The PDK used here is ASAP7 with modified .lib files: the timing, capacitance and power values were changed, while the .lef, .gds and wire RC files are unchanged. All results below are for the modified .lib, and differ from what the original PDK gives.

==> src/rtl/mem_arb_pkg.sv <==
// Shared encodings for the two-port memory arbiter: FSM states, owner IDs, error word.
package mem_arb_pkg;

    typedef enum logic [1:0] {
        IDLE  = 2'd0,
        ISSUE = 2'd1,
        WAIT  = 2'd2
    } state_e;

    typedef enum logic {
        OWN_IF = 1'b0,
        OWN_D  = 1'b1
    } owner_e;

    localparam logic [31:0] DEFAULT_ERR_DATA = 32'hDEADBEEF;

endpackage

==> src/rtl/rr_arb2.sv <==
// Combinational two-way round-robin pick; under contention the port that did not own the last access wins.
module rr_arb2
    import mem_arb_pkg::*;
(
    input  logic [1:0] req,
    input  owner_e     last_owner,
    output logic       grant_valid,
    output owner_e     owner
);

    always_comb begin
        grant_valid = |req;
        owner       = OWN_IF;
        if (req == 2'b11) begin
            owner = (last_owner == OWN_IF) ? OWN_D : OWN_IF;
        end else if (req[1]) begin
            owner = OWN_D;
        end
    end

endmodule

==> src/rtl/mem_arbiter.sv <==
// Shares one mem_controller command port between instruction fetch and load/store, one access at a time.
// Grant one cycle after the request is seen, Execute the cycle after that, Valid one cycle after DataReady.
module mem_arbiter
    import mem_arb_pkg::*;
#(
    parameter int unsigned TIMEOUT_CYCLES = 16,
    parameter logic [31:0] ERR_DATA       = DEFAULT_ERR_DATA
) (
    input  logic        Clk,
    input  logic        Reset,
    input  logic        IF_Req,
    input  logic [31:0] IF_Addr,
    output logic        IF_Grant,
    output logic [31:0] IF_Data,
    output logic        IF_Valid,
    input  logic        D_Req,
    input  logic        D_We,
    input  logic [31:0] D_Addr,
    input  logic [31:0] D_InData,
    input  logic [1:0]  D_ByteEn,
    input  logic        D_SignExtend,
    output logic        D_Grant,
    output logic [31:0] D_OutData,
    output logic        D_Valid,
    output logic        Err,
    input  logic        CTL_Ready,
    output logic        CTL_Execute,
    output logic        CTL_We,
    output logic [31:0] CTL_Address,
    output logic [31:0] CTL_InData,
    output logic [1:0]  CTL_ByteEn,
    output logic        CTL_SignExtend,
    input  logic [31:0] CTL_OutData,
    input  logic        CTL_DataReady
);

    localparam int CW = (TIMEOUT_CYCLES == 0) ? 1 : $clog2(TIMEOUT_CYCLES + 1);
    localparam logic [CW-1:0] LIMIT = (TIMEOUT_CYCLES == 0) ? '0 : CW'(TIMEOUT_CYCLES - 1);

    state_e        state, state_nxt;
    owner_e        owner_q, owner_nxt;
    owner_e        last_owner, last_owner_nxt;
    logic [CW-1:0] cnt, cnt_nxt;

    logic          if_grant_nxt, d_grant_nxt, if_valid_nxt, d_valid_nxt, err_nxt, exec_nxt;
    logic [31:0]   if_data_nxt, d_data_nxt;
    logic          we_nxt, se_nxt;
    logic [31:0]   addr_nxt, indata_nxt;
    logic [1:0]    be_nxt;

    logic          arb_vld;
    owner_e        arb_owner;

    rr_arb2 u_rr (
        .req         ({D_Req, IF_Req}),
        .last_owner  (last_owner),
        .grant_valid (arb_vld),
        .owner       (arb_owner)
    );

    always_comb begin
        state_nxt      = state;
        owner_nxt      = owner_q;
        last_owner_nxt = last_owner;
        cnt_nxt        = cnt;
        if_grant_nxt   = 1'b0;
        d_grant_nxt    = 1'b0;
        if_valid_nxt   = 1'b0;
        d_valid_nxt    = 1'b0;
        err_nxt        = 1'b0;
        exec_nxt       = 1'b0;
        if_data_nxt    = IF_Data;
        d_data_nxt     = D_OutData;
        we_nxt         = CTL_We;
        se_nxt         = CTL_SignExtend;
        addr_nxt       = CTL_Address;
        indata_nxt     = CTL_InData;
        be_nxt         = CTL_ByteEn;

        case (state)
            IDLE: begin
                if (CTL_Ready && arb_vld) begin
                    owner_nxt = arb_owner;
                    state_nxt = ISSUE;
                    if (arb_owner == OWN_D) begin
                        d_grant_nxt = 1'b1;
                        we_nxt      = D_We;
                        addr_nxt    = D_Addr;
                        indata_nxt  = D_InData;
                        be_nxt      = D_ByteEn;
                        se_nxt      = D_SignExtend;
                    end else begin
                        // Fetches are always full-word reads; write data is left as-is.
                        if_grant_nxt = 1'b1;
                        we_nxt       = 1'b0;
                        addr_nxt     = IF_Addr;
                        be_nxt       = 2'b11;
                        se_nxt       = 1'b0;
                    end
                end
            end
            ISSUE: begin
                exec_nxt  = 1'b1;
                cnt_nxt   = '0;
                state_nxt = WAIT;
            end
            WAIT: begin
                cnt_nxt = cnt + CW'(1);
                if (CTL_DataReady) begin
                    if (owner_q == OWN_D) begin
                        d_data_nxt  = CTL_OutData;
                        d_valid_nxt = 1'b1;
                    end else begin
                        if_data_nxt  = CTL_OutData;
                        if_valid_nxt = 1'b1;
                    end
                    last_owner_nxt = owner_q;
                    state_nxt      = IDLE;
                end else if (TIMEOUT_CYCLES != 0 && cnt == LIMIT) begin
                    if (owner_q == OWN_D) begin
                        d_data_nxt  = ERR_DATA;
                        d_valid_nxt = 1'b1;
                    end else begin
                        if_data_nxt  = ERR_DATA;
                        if_valid_nxt = 1'b1;
                    end
                    err_nxt        = 1'b1;
                    last_owner_nxt = owner_q;
                    state_nxt      = IDLE;
                end
            end
            default: state_nxt = IDLE;
        endcase
    end

    always_ff @(posedge Clk or posedge Reset) begin
        if (Reset) begin
            state          <= IDLE;
            owner_q        <= OWN_IF;
            last_owner     <= OWN_IF;
            cnt            <= '0;
            IF_Grant       <= 1'b0;
            D_Grant        <= 1'b0;
            IF_Valid       <= 1'b0;
            D_Valid        <= 1'b0;
            Err            <= 1'b0;
            IF_Data        <= '0;
            D_OutData      <= '0;
            CTL_Execute    <= 1'b0;
            CTL_We         <= 1'b0;
            CTL_Address    <= '0;
            CTL_InData     <= '0;
            CTL_ByteEn     <= 2'b11;
            CTL_SignExtend <= 1'b0;
        end else begin
            state          <= state_nxt;
            owner_q        <= owner_nxt;
            last_owner     <= last_owner_nxt;
            cnt            <= cnt_nxt;
            IF_Grant       <= if_grant_nxt;
            D_Grant        <= d_grant_nxt;
            IF_Valid       <= if_valid_nxt;
            D_Valid        <= d_valid_nxt;
            Err            <= err_nxt;
            IF_Data        <= if_data_nxt;
            D_OutData      <= d_data_nxt;
            CTL_Execute    <= exec_nxt;
            CTL_We         <= we_nxt;
            CTL_Address    <= addr_nxt;
            CTL_InData     <= indata_nxt;
            CTL_ByteEn     <= be_nxt;
            CTL_SignExtend <= se_nxt;
        end
    end

endmodule

==> config.mk <==
export PLATFORM = asap7
export DESIGN_NAME = mem_arbiter
export DESIGN_NICKNAME = d
export VERILOG_FILES = /design/src/rtl/mem_arb_pkg.sv /design/src/rtl/rr_arb2.sv /design/src/rtl/mem_arbiter.sv
export SDC_FILE = /design/constraint.sdc
export NUM_CORES = 1
export LEC_CHECK = 0
export BUFFER_PORTS_ARGS = -buffer_cell BUFx4_ASAP7_75t_R
export CAP_MARGIN = 20
export CELL_PAD_IN_SITES_DETAIL_PLACEMENT = 1
export CELL_PAD_IN_SITES_GLOBAL_PLACEMENT = 2
export CORE_UTILIZATION = 35
export CORNER = TC
export CTS_CLUSTER_SIZE = 8
export DETAILED_ROUTE_END_ITERATION = 8
export GPL_TIMING_DRIVEN = 0
export PLACE_DENSITY_LB_ADDON = 0.1
export SYNTH_ARGS = -nofsm -noshare
export SYNTH_HDL_FRONTEND = slang
export SYNTH_HIERARCHICAL = 1
export SYNTH_MINIMUM_KEEP_SIZE = 0
export SYNTH_SLANG_ARGS = --single-unit
export TC_NLDM_LIB_FILES = /design/modified/asap7sc7p5t_AO_RVT_TT_nldm_211120.lib /design/modified/asap7sc7p5t_INVBUF_RVT_TT_nldm_220122.lib /design/modified/asap7sc7p5t_OA_RVT_TT_nldm_211120.lib /design/modified/asap7sc7p5t_SIMPLE_RVT_TT_nldm_211120.lib /design/modified/asap7sc7p5t_SEQ_RVT_TT_nldm_220123.lib
==> constraint.sdc <==
# times in ps, capacitances in fF
create_clock -name Clk -period 1157 [get_ports Clk]
set_input_delay 231.4 -clock Clk [delete_from_list [all_inputs] [get_ports Clk]]
set_output_delay 231.4 -clock Clk [all_outputs]
set_load 2 [all_outputs]
==> asap7_excerpts/config.mk <==
# Some lines of asap7/config.mk
# The design's config.mk overrides what is set with ?=.
export DONT_USE_CELLS          = *x1p*_ASAP7* *xp*_ASAP7*
export DONT_USE_CELLS          += SDF* ICG*
export IO_PLACER_H             ?= M4
export IO_PLACER_V             ?= M5
export PLACE_DENSITY ?= 0.60
export MIN_ROUTING_LAYER       ?= M2
export MIN_CLK_ROUTING_LAYER   ?= M4
export MAX_ROUTING_LAYER       ?= M7
==> asap7_excerpts/tech.lef <==
# Some lines of asap7/lef/asap7_tech_1x_201209.lef
LAYER M1
  TYPE ROUTING ;
  DIRECTION VERTICAL ;
  PITCH 0.036 ;
  WIDTH 0.018 ;
END M1
LAYER M2
  TYPE ROUTING ;
  DIRECTION HORIZONTAL ;
  WIDTH 0.018 ;
  PITCH 0.045 0.036 ;
END M2
LAYER M3
  TYPE ROUTING ;
  DIRECTION VERTICAL ;
  PITCH 0.036 ;
  WIDTH 0.018 ;
END M3
LAYER M4
  TYPE ROUTING ;
  DIRECTION HORIZONTAL ;
  PITCH 0.048 ;
  WIDTH 0.024 ;
END M4
LAYER M5
  TYPE ROUTING ;
  DIRECTION VERTICAL ;
  PITCH 0.048 ;
  WIDTH 0.024 ;
END M5
LAYER M6
  TYPE ROUTING ;
  DIRECTION HORIZONTAL ;
  PITCH 0.064 ;
  WIDTH 0.032 ;
END M6
LAYER M7
  TYPE ROUTING ;
  DIRECTION VERTICAL ;
  PITCH 0.064 ;
  WIDTH 0.032 ;
  TYPE ROUTING ;
  DIRECTION VERTICAL ;
END M7
# Some lines of asap7/lef/asap7sc7p5t_28_R_1x_220121a.lef
SITE asap7sc7p5t
  CLASS CORE ;
  SIZE 0.054 BY 0.270 ;
END asap7sc7p5t
==> asap7_excerpts/setRC.tcl <==
# Some lines of asap7/setRC.tcl
# Resistance in kohm and capacitance in fF, per um of wire. Final timing uses extracted values instead.
set_layer_rc -layer M2 -resistance 4.62311E-02 -capacitance 1.84542E-01
set_layer_rc -layer M3 -resistance 3.63251E-02 -capacitance 1.53955E-01
set_layer_rc -layer M4 -resistance 2.03083E-02 -capacitance 1.89434E-01
set_layer_rc -layer M5 -resistance 1.93005E-02 -capacitance 1.71593E-01
set_layer_rc -layer M6 -resistance 1.18619E-02 -capacitance 1.76146E-01
set_layer_rc -layer M7 -resistance 1.25311E-02 -capacitance 1.47030E-01
set_wire_rc -signal -resistance 3.23151E-02 -capacitance 1.73323E-01
set_wire_rc -clock -resistance 5.13971E-02 -capacitance 1.44549E-01
==> asap7_excerpts/modified/cells.lib <==
/* modified .lib: these are not the original PDK's values */
/* Excerpt of the modified library that the flow read. Cells: for some kinds of gate, the type with
   the most instances after synthesis of run 1. Some cells of the worst setup path after layout of
   run 1 are included. Delay tables are given for some arcs of that path, cut to the rows and
   columns near its slews and loads. The other tables are samples, cut to their first index points.
   All files have the units and conditions of the first. Other cells, attributes and tables are
   omitted. */
/* /design/modified/asap7sc7p5t_AO_RVT_TT_nldm_211120.lib (modified) */
library (asap7sc7p5t_AO_RVT_TT_nldm_211120) {
  delay_model : table_lookup;
  capacitive_load_unit (1,ff);
  leakage_power_unit : "1pW";
  time_unit : "1ps";
  voltage_unit : "1V";
  nom_voltage : 0.7;
  lu_table_template (delay_template_7x7_x1) {
    variable_1 : input_net_transition;
    variable_2 : total_output_net_capacitance;
  }
  power_lut_template (power_template_7x7_x1) {
    variable_1 : input_transition_time;
    variable_2 : total_output_net_capacitance;
  }
  cell (AOI22x1_ASAP7_75t_R) {
    area : 0.1458;
    leakage_power () {
      value : 70.5368;
    }
    pin (Y) {
      direction : output;
      function : "(!A1 * !B1) + (!A1 * !B2) + (!A2 * !B1) + (!A2 * !B2)";
      timing () {
        related_pin : "A1";
        timing_sense : negative_unate;
        timing_type : combinational;
        cell_rise (delay_template_7x7_x1) {
          index_1 ("5, 10, 20");
          index_2 ("0.72, 1.44");
          values ( \
            "11.3163, 14.0547", \
            "12.7937, 15.4655", \
            "15.9292, 18.62" \
          );
        }
      }
      internal_power () {
        related_pin : "B2";
        when : "(!A1 * !A2 * B1)";
        rise_power (power_template_7x7_x1) {
          index_1 ("5, 10, 20");
          index_2 ("0.72, 1.44, 2.88");
          values ( \
            "0.248173, 0.250514, 0.252615", \
            "0.243397, 0.246295, 0.249344", \
            "0.239196, 0.24162, 0.244723" \
          );
        }
      }
    }
    pin (A1) {
      direction : input;
      capacitance : 1.22123;
    }
    pin (A2) {
      direction : input;
      capacitance : 1.37424;
    }
    pin (B1) {
      direction : input;
      capacitance : 1.1143;
    }
    pin (B2) {
      direction : input;
      capacitance : 1.27834;
    }
  }
}
/* /design/modified/asap7sc7p5t_INVBUF_RVT_TT_nldm_220122.lib (modified) */
library (asap7sc7p5t_INVBUF_RVT_TT_nldm_211120) {
  lu_table_template (delay_template_7x7_x1) {
    variable_1 : input_net_transition;
    variable_2 : total_output_net_capacitance;
  }
  power_lut_template (power_template_7x7_x1) {
    variable_1 : input_transition_time;
    variable_2 : total_output_net_capacitance;
  }
  cell (BUFx2_ASAP7_75t_R) {
    area : 0.0729;
    leakage_power () {
      value : 81.8556;
    }
    pin (Y) {
      direction : output;
      function : "A";
      timing () {
        related_pin : "A";
        timing_sense : positive_unate;
        timing_type : combinational;
        cell_rise (delay_template_7x7_x1) {
          index_1 ("20, 40, 80");
          index_2 ("5.76, 11.52");
          values ( \
            "21.7592, 29.6975", \
            "25.6148, 33.5871", \
            "30.7843, 38.7995" \
          );
        }
      }
    }
    pin (A) {
      direction : input;
      capacitance : 0.614421;
    }
  }
  cell (BUFx4_ASAP7_75t_R) {
    area : 0.10206;
    pin (Y) {
      direction : output;
      function : "A";
      timing () {
        related_pin : "A";
        timing_sense : positive_unate;
        timing_type : combinational;
        cell_fall (delay_template_7x7_x1) {
          index_1 ("5, 10");
          index_2 ("2.88, 5.76");
          values ( \
            "18.1017, 20.6177", \
            "19.2469, 21.7483" \
          );
        }
      }
    }
    pin (A) {
      direction : input;
      capacitance : 0.619564;
    }
  }
  cell (INVx1_ASAP7_75t_R) {
    area : 0.04374;
    leakage_power () {
      value : 25.5794;
    }
    pin (Y) {
      direction : output;
      function : "!A";
      timing () {
        related_pin : "A";
        timing_sense : negative_unate;
        timing_type : combinational;
        cell_fall (delay_template_7x7_x1) {
          index_1 ("10, 20, 40, 80");
          index_2 ("5.76, 11.52");
          values ( \
            "19.8023, 35.064", \
            "22.7115, 38.0472", \
            "28.7402, 43.9971", \
            "38.6568, 55.7897" \
          );
        }
      }
      internal_power () {
        related_pin : "A";
        rise_power (power_template_7x7_x1) {
          index_1 ("5, 10");
          index_2 ("0.72, 1.44");
          values ( \
            "0.121576, 0.124757", \
            "0.116237, 0.119238" \
          );
        }
      }
    }
    pin (A) {
      direction : input;
      capacitance : 0.576533;
    }
  }
}
/* /design/modified/asap7sc7p5t_OA_RVT_TT_nldm_211120.lib (modified) */
library (asap7sc7p5t_OA_RVT_TT_nldm_211120) {
  lu_table_template (delay_template_7x7_x1) {
    variable_1 : input_net_transition;
    variable_2 : total_output_net_capacitance;
  }
  cell (OA21x2_ASAP7_75t_R) {
    area : 0.10206;
    leakage_power () {
      value : 72.907;
    }
    pin (Y) {
      direction : output;
      function : "(A1 * B) + (A2 * B)";
      timing () {
        related_pin : "A2";
        timing_sense : positive_unate;
        timing_type : combinational;
        cell_rise (delay_template_7x7_x1) {
          index_1 ("10, 20, 40, 80");
          index_2 ("1.44, 2.88, 5.76");
          values ( \
            "15.1516, 17.6866, 22.075", \
            "17.3062, 19.8643, 24.2485", \
            "21.016, 23.6091, 28.0258", \
            "25.8901, 28.503, 32.9552" \
          );
        }
      }
    }
    pin (A1) {
      direction : input;
      capacitance : 0.499216;
    }
    pin (A2) {
      direction : input;
      capacitance : 0.526402;
    }
    pin (B) {
      direction : input;
      capacitance : 0.515389;
    }
  }
}
/* /design/modified/asap7sc7p5t_SIMPLE_RVT_TT_nldm_211120.lib (modified) */
library (asap7sc7p5t_SIMPLE_RVT_TT_nldm_211120) {
  lu_table_template (delay_template_7x7_x1) {
    variable_1 : input_net_transition;
    variable_2 : total_output_net_capacitance;
  }
  cell (AND2x2_ASAP7_75t_R) {
    area : 0.08748;
    pin (Y) {
      direction : output;
      function : "(A * B)";
      timing () {
        related_pin : "B";
        timing_sense : positive_unate;
        timing_type : combinational;
        cell_fall (delay_template_7x7_x1) {
          index_1 ("5, 10, 20");
          index_2 ("1.44, 2.88");
          values ( \
            "22.8091, 26.5225", \
            "24.8375, 28.5714", \
            "29.247, 32.9567" \
          );
        }
      }
    }
    pin (A) {
      direction : input;
      capacitance : 0.575158;
    }
    pin (B) {
      direction : input;
      capacitance : 0.626323;
    }
  }
  cell (AND3x1_ASAP7_75t_R) {
    area : 0.08748;
    leakage_power () {
      value : 71.5396;
    }
    pin (Y) {
      direction : output;
      function : "(A * B * C)";
    }
    pin (A) {
      direction : input;
      capacitance : 0.701808;
    }
    pin (B) {
      direction : input;
      capacitance : 0.658088;
    }
    pin (C) {
      direction : input;
      capacitance : 0.657225;
    }
  }
  cell (NAND2x1_ASAP7_75t_R) {
    area : 0.08748;
    leakage_power () {
      value : 72.076;
    }
    pin (Y) {
      direction : output;
      function : "(!A) + (!B)";
      timing () {
        related_pin : "B";
        timing_sense : negative_unate;
        timing_type : combinational;
        cell_rise (delay_template_7x7_x1) {
          index_1 ("40, 80");
          index_2 ("2.88, 5.76");
          values ( \
            "31.3805, 43.907", \
            "42.7203, 58.6766" \
          );
        }
      }
    }
    pin (A) {
      direction : input;
      capacitance : 1.00008;
    }
    pin (B) {
      direction : input;
      capacitance : 1.00023;
    }
  }
  cell (NOR2x1_ASAP7_75t_R) {
    area : 0.08748;
    leakage_power () {
      value : 65.6502;
    }
    pin (Y) {
      direction : output;
      function : "(!A * !B)";
      timing () {
        related_pin : "A";
        timing_sense : negative_unate;
        timing_type : combinational;
        cell_rise (delay_template_7x7_x1) {
          index_1 ("5, 10");
          index_2 ("0.72, 1.44");
          values ( \
            "11.8701, 15.4584", \
            "13.7931, 17.4097" \
          );
        }
      }
    }
    pin (A) {
      direction : input;
      capacitance : 0.851156;
    }
    pin (B) {
      direction : input;
      capacitance : 0.864603;
    }
  }
  cell (OR2x6_ASAP7_75t_R) {
    area : 0.17496;
    pin (Y) {
      direction : output;
      function : "(A) + (B)";
      timing () {
        related_pin : "B";
        timing_sense : positive_unate;
        timing_type : combinational;
        cell_fall (delay_template_7x7_x1) {
          index_1 ("5, 10");
          index_2 ("2.88, 5.76, 11.52");
          values ( \
            "26.7495, 29.7068, 34.4512", \
            "28.1972, 31.1542, 35.8894" \
          );
        }
      }
    }
    pin (A) {
      direction : input;
      capacitance : 1.30145;
    }
    pin (B) {
      direction : input;
      capacitance : 1.28374;
    }
  }
  cell (OR3x1_ASAP7_75t_R) {
    area : 0.08748;
    leakage_power () {
      value : 43.4661;
    }
    pin (Y) {
      direction : output;
      function : "(A) + (B) + (C)";
    }
    pin (A) {
      direction : input;
      capacitance : 0.757132;
    }
    pin (B) {
      direction : input;
      capacitance : 0.707919;
    }
    pin (C) {
      direction : input;
      capacitance : 0.708285;
    }
  }
  cell (TIEHIx1_ASAP7_75t_R) {
    area : 0.04374;
    leakage_power () {
      value : 0.63132;
    }
    pin (H) {
      direction : output;
      function : "1";
    }
  }
  cell (XNOR2x2_ASAP7_75t_R) {
    area : 0.16038;
    leakage_power () {
      value : 151.384;
    }
    pin (Y) {
      direction : output;
      function : "(A * B) + (!A * !B)";
      timing () {
        related_pin : "A";
        timing_sense : positive_unate;
        timing_type : combinational;
        when : "B";
        cell_rise (delay_template_7x7_x1) {
          index_1 ("5, 10, 20");
          index_2 ("1.44, 2.88");
          values ( \
            "19.2159, 22.4589", \
            "20.2291, 23.4716", \
            "22.2018, 25.4336" \
          );
        }
      }
    }
    pin (A) {
      direction : input;
      capacitance : 1.04074;
    }
    pin (B) {
      direction : input;
      capacitance : 1.00617;
    }
  }
}
/* /design/modified/asap7sc7p5t_SEQ_RVT_TT_nldm_220123.lib (modified) */
library (asap7sc7p5t_SEQ_RVT_TT_nldm_220123) {
  lu_table_template (delay_template_7x7) {
    variable_1 : input_net_transition;
    variable_2 : total_output_net_capacitance;
  }
  power_lut_template (passive_power_template_7x1) {
    variable_1 : input_transition_time;
  }
  cell (DFFASRHQNx1_ASAP7_75t_R) {
    area : 0.37908;
    leakage_power () {
      value : 161.591;
    }
    pin (QN) {
      direction : output;
      function : "IQN";
      timing () {
        related_pin : "CLK";
        timing_sense : non_unate;
        timing_type : rising_edge;
        cell_rise (delay_template_7x7) {
          index_1 ("5, 10, 20");
          index_2 ("0.72, 1.44");
          values ( \
            "43.0802, 47.437", \
            "44.529, 48.8843", \
            "47.3475, 51.7174" \
          );
        }
      }
    }
    pin (CLK) {
      direction : input;
      capacitance : 0.55085;
      internal_power () {
        when : "(!D * !RESETN * !SETN * !QN)";
        rise_power (passive_power_template_7x1) {
          index_1 ("5, 10, 20");
          values ( \
            "0.256333, 0.253544, 0.248859" \
          );
        }
      }
    }
    pin (D) {
      direction : input;
      capacitance : 0.668398;
    }
    pin (RESETN) {
      direction : input;
      capacitance : 0.88035;
    }
    pin (SETN) {
      direction : input;
      capacitance : 1.28455;
    }
    ff (IQN,IQNN) {
      clear : "!SETN";
      clocked_on : "CLK";
      next_state : "!D";
      preset : "!RESETN";
    }
  }
}
Results with the modified .lib:
[Cells and area after synthesis of run 1, for the excerpt's cell types]
Instances and area
  INVx1: number 209, area of all instances 9.142 sq um
  DFFASRHQNx1: number 147, area of all instances 55.725 sq um
  AOI22x1: number 48, area of all instances 6.998 sq um
  OA21x2: number 36, area of all instances 3.674 sq um
  NAND2x1: number 35, area of all instances 3.062 sq um
  BUFx2: number 31, area of all instances 2.260 sq um
  AND3x1: number 9, area of all instances 0.787 sq um
  AND2x2: number 4, area of all instances 0.350 sq um
  NOR2x1: number 4, area of all instances 0.350 sq um
  OR3x1: number 4, area of all instances 0.350 sq um
  OR2x6: number 1, area of all instances 0.175 sq um
  XNOR2x2: number 1, area of all instances 0.160 sq um
  TIEHIx1: number 1, area of all instances 0.044 sq um
  types not in the excerpt (15): number 145, area of all instances 15.513 sq um
  all cells: number 675, area of all instances 98.590 sq um

[Worst setup path after layout of run 1, arc by arc]
With extracted wires. A load is pins plus wire; the timer also models wire resistance, so a delay can differ from the table's value at that load.
Start of the path
  kind: in2reg
  arrival at the input port: 231.4 ps
Arcs
  BUFx4: timing arc A->Y, edges fall->fall, wire delay to the input 0.1 ps, slew at the input 0.2 ps, load 2.49 fF, cell delay 16.6 ps
  OR2x6: timing arc B->Y, edges fall->fall, wire delay to the input 0.1 ps, slew at the input 8.5 ps, load 0.69 fF, cell delay 25.5 ps
  AND2x2: timing arc B->Y, edges fall->fall, wire delay to the input 0.1 ps, slew at the input 9.0 ps, load 1.22 fF, cell delay 23.8 ps
  NAND3x1: timing arc C->Y, edges fall->rise, wire delay to the input 0.1 ps, slew at the input 11.0 ps, load 1.79 fF, cell delay 21.9 ps
  INVx1: timing arc A->Y, edges rise->fall, wire delay to the input 0.3 ps, slew at the input 29.4 ps, load 7.27 fF, cell delay 29.1 ps
  NAND2x1: timing arc B->Y, edges fall->rise, wire delay to the input 0.7 ps, slew at the input 45.9 ps, load 4.64 fF, cell delay 40.8 ps
  BUFx2: timing arc A->Y, edges rise->rise, wire delay to the input 0.3 ps, slew at the input 54.2 ps, load 6.93 fF, cell delay 28.5 ps
  OA21x2: timing arc A2->Y, edges rise->rise, wire delay to the input 0.7 ps, slew at the input 25.4 ps, load 0.75 fF, cell delay 17.1 ps
End of the path
  arrival: 437.2 ps
  required time: 1195.6 ps
  setup slack: 758.4 ps

Results with the modified .lib:
==> flow_summary.json, run 1 <==
{
  "arrival_ps": 437,
  "layout.nets": 1255,
  "grtUsageTotal_pct": 9.24,
  "numCtsBuffers": 17,
  "tightest_slew_ps": 95.0,
  "drtIter0Drc": 164,
  "antennaDiodeCount": 0,
  "cap_violations": 0,
  "power.leakage_nw": 59.0,
  "fp.dieArea_um2": 353,
  "whs_ps": 48.5,
  "comb_power_share_pct": 42.1,
  "fin_setup_tns_ps": 0,
  "vdd_drop_max_mv": 1.32,
  "path_clk_slew_ps": 12,
  "ys_ff_latch": 147,
  "period_needed_ps": 399,
  "drt-pass1-iter-count": 4,
  "clock_power_share_pct": 16.9,
  "p_total_w": 0.000693,
  "power_density_nw_per_um2": 4860,
  "fmax_mhz": 2510,
  "synth_warnings": 33,
  "root_buffer": "BUFx4",
  "slowest_stage": "NAND2x1",
  "netlist_instances": 675,
  "cts_hold_buf": 0,
  "synth.distinct_cells": 28,
  "rsz0062_at_grt": "false",
  "finClkSkew_ps": 4.78,
  "worst_path_largest_cell_delay_ps": 41,
  "cts.sinks": 147,
  "drc": 0,
  "finalCritPeriodShare_pct": 34.4,
  "initial_core_util_pct": 35.8,
  "worstPathRequired_ps": 1196,
  "clk_latency_ps": 60,
  "post_drt_wl_per_cell_um": 2.09,
  "m2_length_um": 959,
  "drt.antenna.violating_nets": 0,
  "ys_seq_area_share_pct": 56.5,
  "instances_no_fill": 1251,
  "drive_above_1_share_pct": 38.1,
  "syn2layout_area_growth_pct": 44.6,
  "vias": 7634,
  "routed-wl-m3_um": 1160,
  "overflow": 0,
  "clock_path_buffers": 2,
  "cp_max_fo": 10,
  "status": "finished clean",
  "gp_congestion": 0.539,
  "final_cell_mix": "275 x BUFx4, 208 x INVx1, 147 x DFFASRHQNx1, 147 x TIEHIx1, 48 x AOI22x1",
  "syn_area_um2": 98.6,
  "wl_um": 2610,
  "hpwlAfterDp_um": 2070,
  "post-cts-setup-buffers": 0,
  "crit_chain": "BUFx4 > OR2x6 > AND2x2 > NAND3x1 > INVx1 > NAND2x1 > BUFx2 > OA21x2",
  "layout_commonest_cell": "BUFx4",
  "swShare_pct": 39.6,
  "grt_pass1_vias": 7709,
  "worstSetupPathType": "primary input to register",
  "crit_family": "simple AND/OR/NAND/NOR gates",
  "placed_cells": 1220,
  "crit_path_end_kind": "register",
  "nFillCells": 1910,
  "setup_viol": 0,
  "crit_buf_inv": 3,
  "die_width_um": 18.8,
  "holdCritPathClass": "register to register",
  "die_y_um": 18.8,
  "wl_m4_um": 324,
  "finalMaxSlewViolations": 0,
  "cts_max_level": 4,
  "post_cts_resized": 0,
  "ioPinCount": 276,
  "switchingPower_w": 0.000275,
  "core_um2": 276,
  "place_area_um2": 138,
  "finalInstanceArea_um2": 143,
  "hold_viol": 0,
  "viasPerCell": 6.10,
  "cts_tree": "built",
  "synth_area_per_cell_um2": 0.146,
  "io_buffers": 274,
  "worst_setup_path_start_kind": "primary input",
  "fp-row-count": 61,
  "grt_max_degree": 47,
  "seqPwrFrac_pct": 41.0,
  "relSlewSlack_pct": 70.3,
  "grt_pass1_wl_um": 4020,
  "internal-power_w": 0.000418
}
final cells by class:
class	count	area (µm²)	share of cell area, %
Timing Repair Buffer	277	29.3	20.5
Multi-Input combinational cell	275	30.2	21.2
Buffer	42	3.40	2.38
Inverter	210	9.24	6.49
Tap cell	122	3.56	2.50
Sequential cell	147	55.7	39.1
Tie cell	147	6.43	4.51
Clock inverter	14	1.30	0.910
Clock buffer	17	3.37	2.36
Yosys cell counts (all sizes together):
| library cell | number | area [µm²] |
|---|---|---|
| OR4 | 1 | 0.102 |
| OA21 | 36 | 3.67 |
| BUF | 42 | 3.40 |
| TIEHI | 1 | 0.0437 |
| OR2 | 2 | 0.262 |
| OA211 | 33 | 3.85 |
| AO21 | 40 | 3.50 |
| AND2 | 4 | 0.350 |
| NOR2 | 4 | 0.350 |
| AO32 | 18 | 2.10 |
| AOI22 | 48 | 7.00 |
| OAI21 | 2 | 0.233 |
| OR5 | 1 | 0.117 |
| AOI21 | 34 | 3.97 |
| XNOR2 | 1 | 0.160 |
| NAND3 | 1 | 0.160 |
| NAND2 | 35 | 3.06 |
| OR3 | 5 | 0.452 |
| AND3 | 10 | 0.889 |
| INV | 210 | 9.20 |
| DFFASRHQN | 147 | 55.7 |
final timing paths:
| kind | startpoint | to | slack (ps) | cells past startpoint |
|---|---|---|---|---|
| max in group asynchronous | Reset | CTL_ByteEn[1] | 852 | 4 |
| worst min-delay path | D_OutData[10] | D_OutData[10] | 49 | 1 |
| min in group asynchronous | Reset | IF_Valid | 183 | 2 |
| worst max-delay path | D_Req | CTL_InData[4] | 758 | 8 |
| worst min register to register | D_OutData[10] | D_OutData[10] | 49 | 1 |
| worst max register to register | cnt[0] | D_OutData[1] | 894 | 6 |
state kept, by name, indices dropped and copies added, names as in the netlist, 2 cells and up:
name / flops
CTL_ByteEn: 2
cnt: 5
state: 2
CTL_InData: 32
D_OutData: 32
CTL_Address: 32
IF_Data: 32
routing by layer:
metal	share of wire [%]	up-vias	track usage, %
M7	0	-	0
M6	0	0	0
M5	6.5	2	3.98
M4	12	152	5.67
M3	44	446	17.2
M2	37	4166	19.2
M1	-	2868	-
metrics by stage:
stage                     setup slack, ps  util (%)
final                                 758      51.7
after global routing                  752      51.7
after CTS                             758      51.7
after detailed placement              700      50.0
after global placement                239      49.5
after floorplan                       399         -
logic make-up after synthesis:
kind of cell              count (synthesis)  share of synthesized area [%]
AOI/OAI and AO/OA                       211                           24.7
xor gates and xnor gates                  1                          0.163
buffers and inverters                   252                           12.8
other                                     1                         0.0444
DFF                                     147                           56.5
and+or+nand+nor                          63                           5.83
power by group through the flow:
| stage | clock, W | combinational, W | sequential [W] |
|---|---|---|---|
| floorplan | 0 | 0.000178 | 0.000283 |
| global placement | 0 | 0.000293 | 0.000288 |
| detailed placement | 0 | 0.000296 | 0.000287 |
| CTS | 0.000120 | 0.000297 | 0.000285 |
| global route | 0.000124 | 0.000310 | 0.000288 |
| finish | 0.000117 | 0.000292 | 0.000284 |
(Power assumes the default switching activity.)
==> inputs of run 2 (changes only) <==
--- a/config.mk
+++ b/config.mk
@@ -9,7 +9,7 @@
 export CAP_MARGIN = 20
 export CELL_PAD_IN_SITES_DETAIL_PLACEMENT = 1
 export CELL_PAD_IN_SITES_GLOBAL_PLACEMENT = 2
-export CORE_UTILIZATION = 35
+export CORE_UTILIZATION = 32
 export CORNER = TC
 export CTS_CLUSTER_SIZE = 8
 export DETAILED_ROUTE_END_ITERATION = 8
==> constraint.sdc (replaced) <==
# times in ps, capacitances in fF
create_clock -name Clk -period 412 [get_ports Clk]
set_input_delay 82.4 -clock Clk [delete_from_list [all_inputs] [get_ports Clk]]
set_output_delay 82.4 -clock Clk [all_outputs]
set_load 2 [all_outputs]
Results with the modified .lib:
==> flow_summary.json, run 2 (synthesized netlist as in run 1, its figures left out) <==
{
  "status": "finished clean",
  "viasPerCell": 6.04,
  "drtIter0Drc": 174,
  "clock_power_share_pct": 17.5,
  "crit_path_end_kind": "register",
  "grt_max_degree": 47,
  "finClkSkew_ps": 4.37,
  "power_density_nw_per_um2": 13700,
  "nFillCells": 2018,
  "post-cts-setup-buffers": 0,
  "internal-power_w": 0.00118,
  "final_cell_mix": "275 x BUFx4, 209 x INVx1, 147 x DFFASRHQNx1, 147 x TIEHIx1, 48 x AOI22x1",
  "fp-row-count": 64,
  "r2r_end": "IF_Data[2]",
  "cts_hold_buf": 0,
  "antennaDiodeCount": 0,
  "hold_viol": 0,
  "die_y_um": 19.6,
  "hpwlAfterDp_um": 2100,
  "dp_slack_ps": 102,
  "fin_setup_tns_ps": 0,
  "path_clk_slew_ps": 12,
  "finalMaxSlewViolations": 0,
  "cts_tree": "built",
  "worstSetupPathType": "register to register",
  "cp_max_fo": 10,
  "layout_commonest_cell": "BUFx4",
  "worst_setup_path_start_kind": "register",
  "gp_congestion": 0.537,
  "finalCritPeriodShare_pct": 63.2,
  "power.leakage_nw": 59.2,
  "overflow": 0,
  "drive_above_1_share_pct": 38.1,
  "cts_max_level": 4,
  "fmax_mhz": 3840,
  "slowest_stage": "DFFASRHQNx1",
  "fp.dieArea_um2": 382,
  "worstPathRequired_ps": 454,
  "ioPinCount": 276,
  "cap_violations": 0,
  "die_width_um": 19.6,
  "crit_chain": "OR4x1 > OA21x2 > OR3x2 > BUFx3 > AOI22x1",
  "comb_power_share_pct": 41.8,
  "post_drt_wl_per_cell_um": 2.10,
  "switchingPower_w": 0.000779,
  "grtUsagem4_pct": 6.01,
  "wl_um": 2650,
  "reg2reg_from": "cnt[0]",
  "m2_length_um": 990,
  "gr-usage-m2_pct": 17.8,
  "utilization_pct": 47.3,
  "postLayoutSetupSlackWorst_ps": 151,
  "r2r_cells": 5,
  "numCtsBuffers": 17,
  "arrival_ps": 302,
  "root_buffer": "BUFx4",
  "relSlewSlack_pct": 66.8,
  "grtUsageTotal_pct": 8.58,
  "swShare_pct": 39.8,
  "seqPwrFrac_pct": 40.6,
  "post_cts_resized": 0,
  "layout.nets": 1255,
  "holdCritPathClass": "primary input to asynchronous set/reset pin",
  "worst_path_largest_cell_delay_ps": 66,
  "vias": 7602,
  "period_needed_ps": 261,
  "crit_family": "simple AND/OR/NAND/NOR gates",
  "setup.worst_path.start": "cnt[0]",
  "grt_pass1_vias": 7449,
  "drc": 0,
  "vdd_drop_max_mv": 2.85,
  "rsz0062_at_grt": "false",
  "routed-wl-m3_um": 1140,
  "wl_m4_um": 353,
  "crit_buf_inv": 1,
  "io_buffers": 274,
  "m3_usage_pct": 15.4,
  "reg2reg_slack_ps": 151,
  "initial_core_util_pct": 32.6,
  "setup_viol": 0,
  "drt-pass1-iter-count": 4,
  "drt.antenna.violating_nets": 0,
  "clk_latency_ps": 60,
  "tightest_slew_ps": 106,
  "cts.sinks": 147,
  "syn2layout_area_growth_pct": 45.0,
  "grt-busiest-layer": "M2",
  "core_um2": 302,
  "grt_pass1_wl_um": 4100,
  "clock_path_buffers": 2
}
## run 2: cell count changes in the layout (fill, tap and decap cells not counted), sizes merged
| cell | change |
|---|---|
| INV | +1 |
## run 2: worst register-to-register path: cells and delay by family (launching register included)
family	cells	stage delay [ps]
AO/OA/AOI/OAI	2	47
buffers and inverters	1	27
flip-flops	1	66
AND/OR/NAND/NOR	2	103
## run 2: worst max-delay path by stage
stage	to	slack [ps]	cells past startpoint
after floorplan	CTL_ByteEn[0]	65	1
after global placement	CTL_ByteEn[1]	-35	2
after detailed placement	CTL_InData[25]	102	8
after CTS	IF_Data[2]	150	5
after global routing	IF_Data[2]	141	5
final	IF_Data[2]	151	5
## run 2: cell type report
class	instances	area (µm²)	share of cell area, %
sequential	147	55.7	39.0
multi-input combinational	275	30.2	21.1
timing repair buffer	277	29.3	20.5
inverter	210	9.24	6.47
tie	147	6.43	4.50
tap	128	3.73	2.61
buffer	42	3.40	2.38
clock buffer	17	3.37	2.36
clock inverter	15	1.56	1.09
## run 2: stage by stage
stage          hold WS (ps)  power, W  cells  instance area [µm²]
6_report               34.0   0.00196   1258                  143
4_1_cts                34.0   0.00198   1258                  143
3_5_place_dp           49.6   0.00164   1226                  138
2_1_floorplan          47.8   0.00129    821                  105
5_1_grt                28.1   0.00205   1258                  143
3_3_place_gp           49.2   0.00163   1223                  137
## run 2: power by group through the flow
stage               clock network, W  registers, W  logic [W]
floorplan                          0      0.000792   0.000499
global placement                   0      0.000805   0.000826
detailed placement                 0      0.000806   0.000832
CTS                         0.000351      0.000798   0.000835
global route                0.000365      0.000809   0.000874
finish                      0.000343      0.000796   0.000819
## run 2: routing by layer
layer	vias to the layer above	share of wire (%)
M7	-	0
M6	0	0
M5	0	6.2
M4	146	13
M3	470	43
M2	4117	37
M1	2869	-
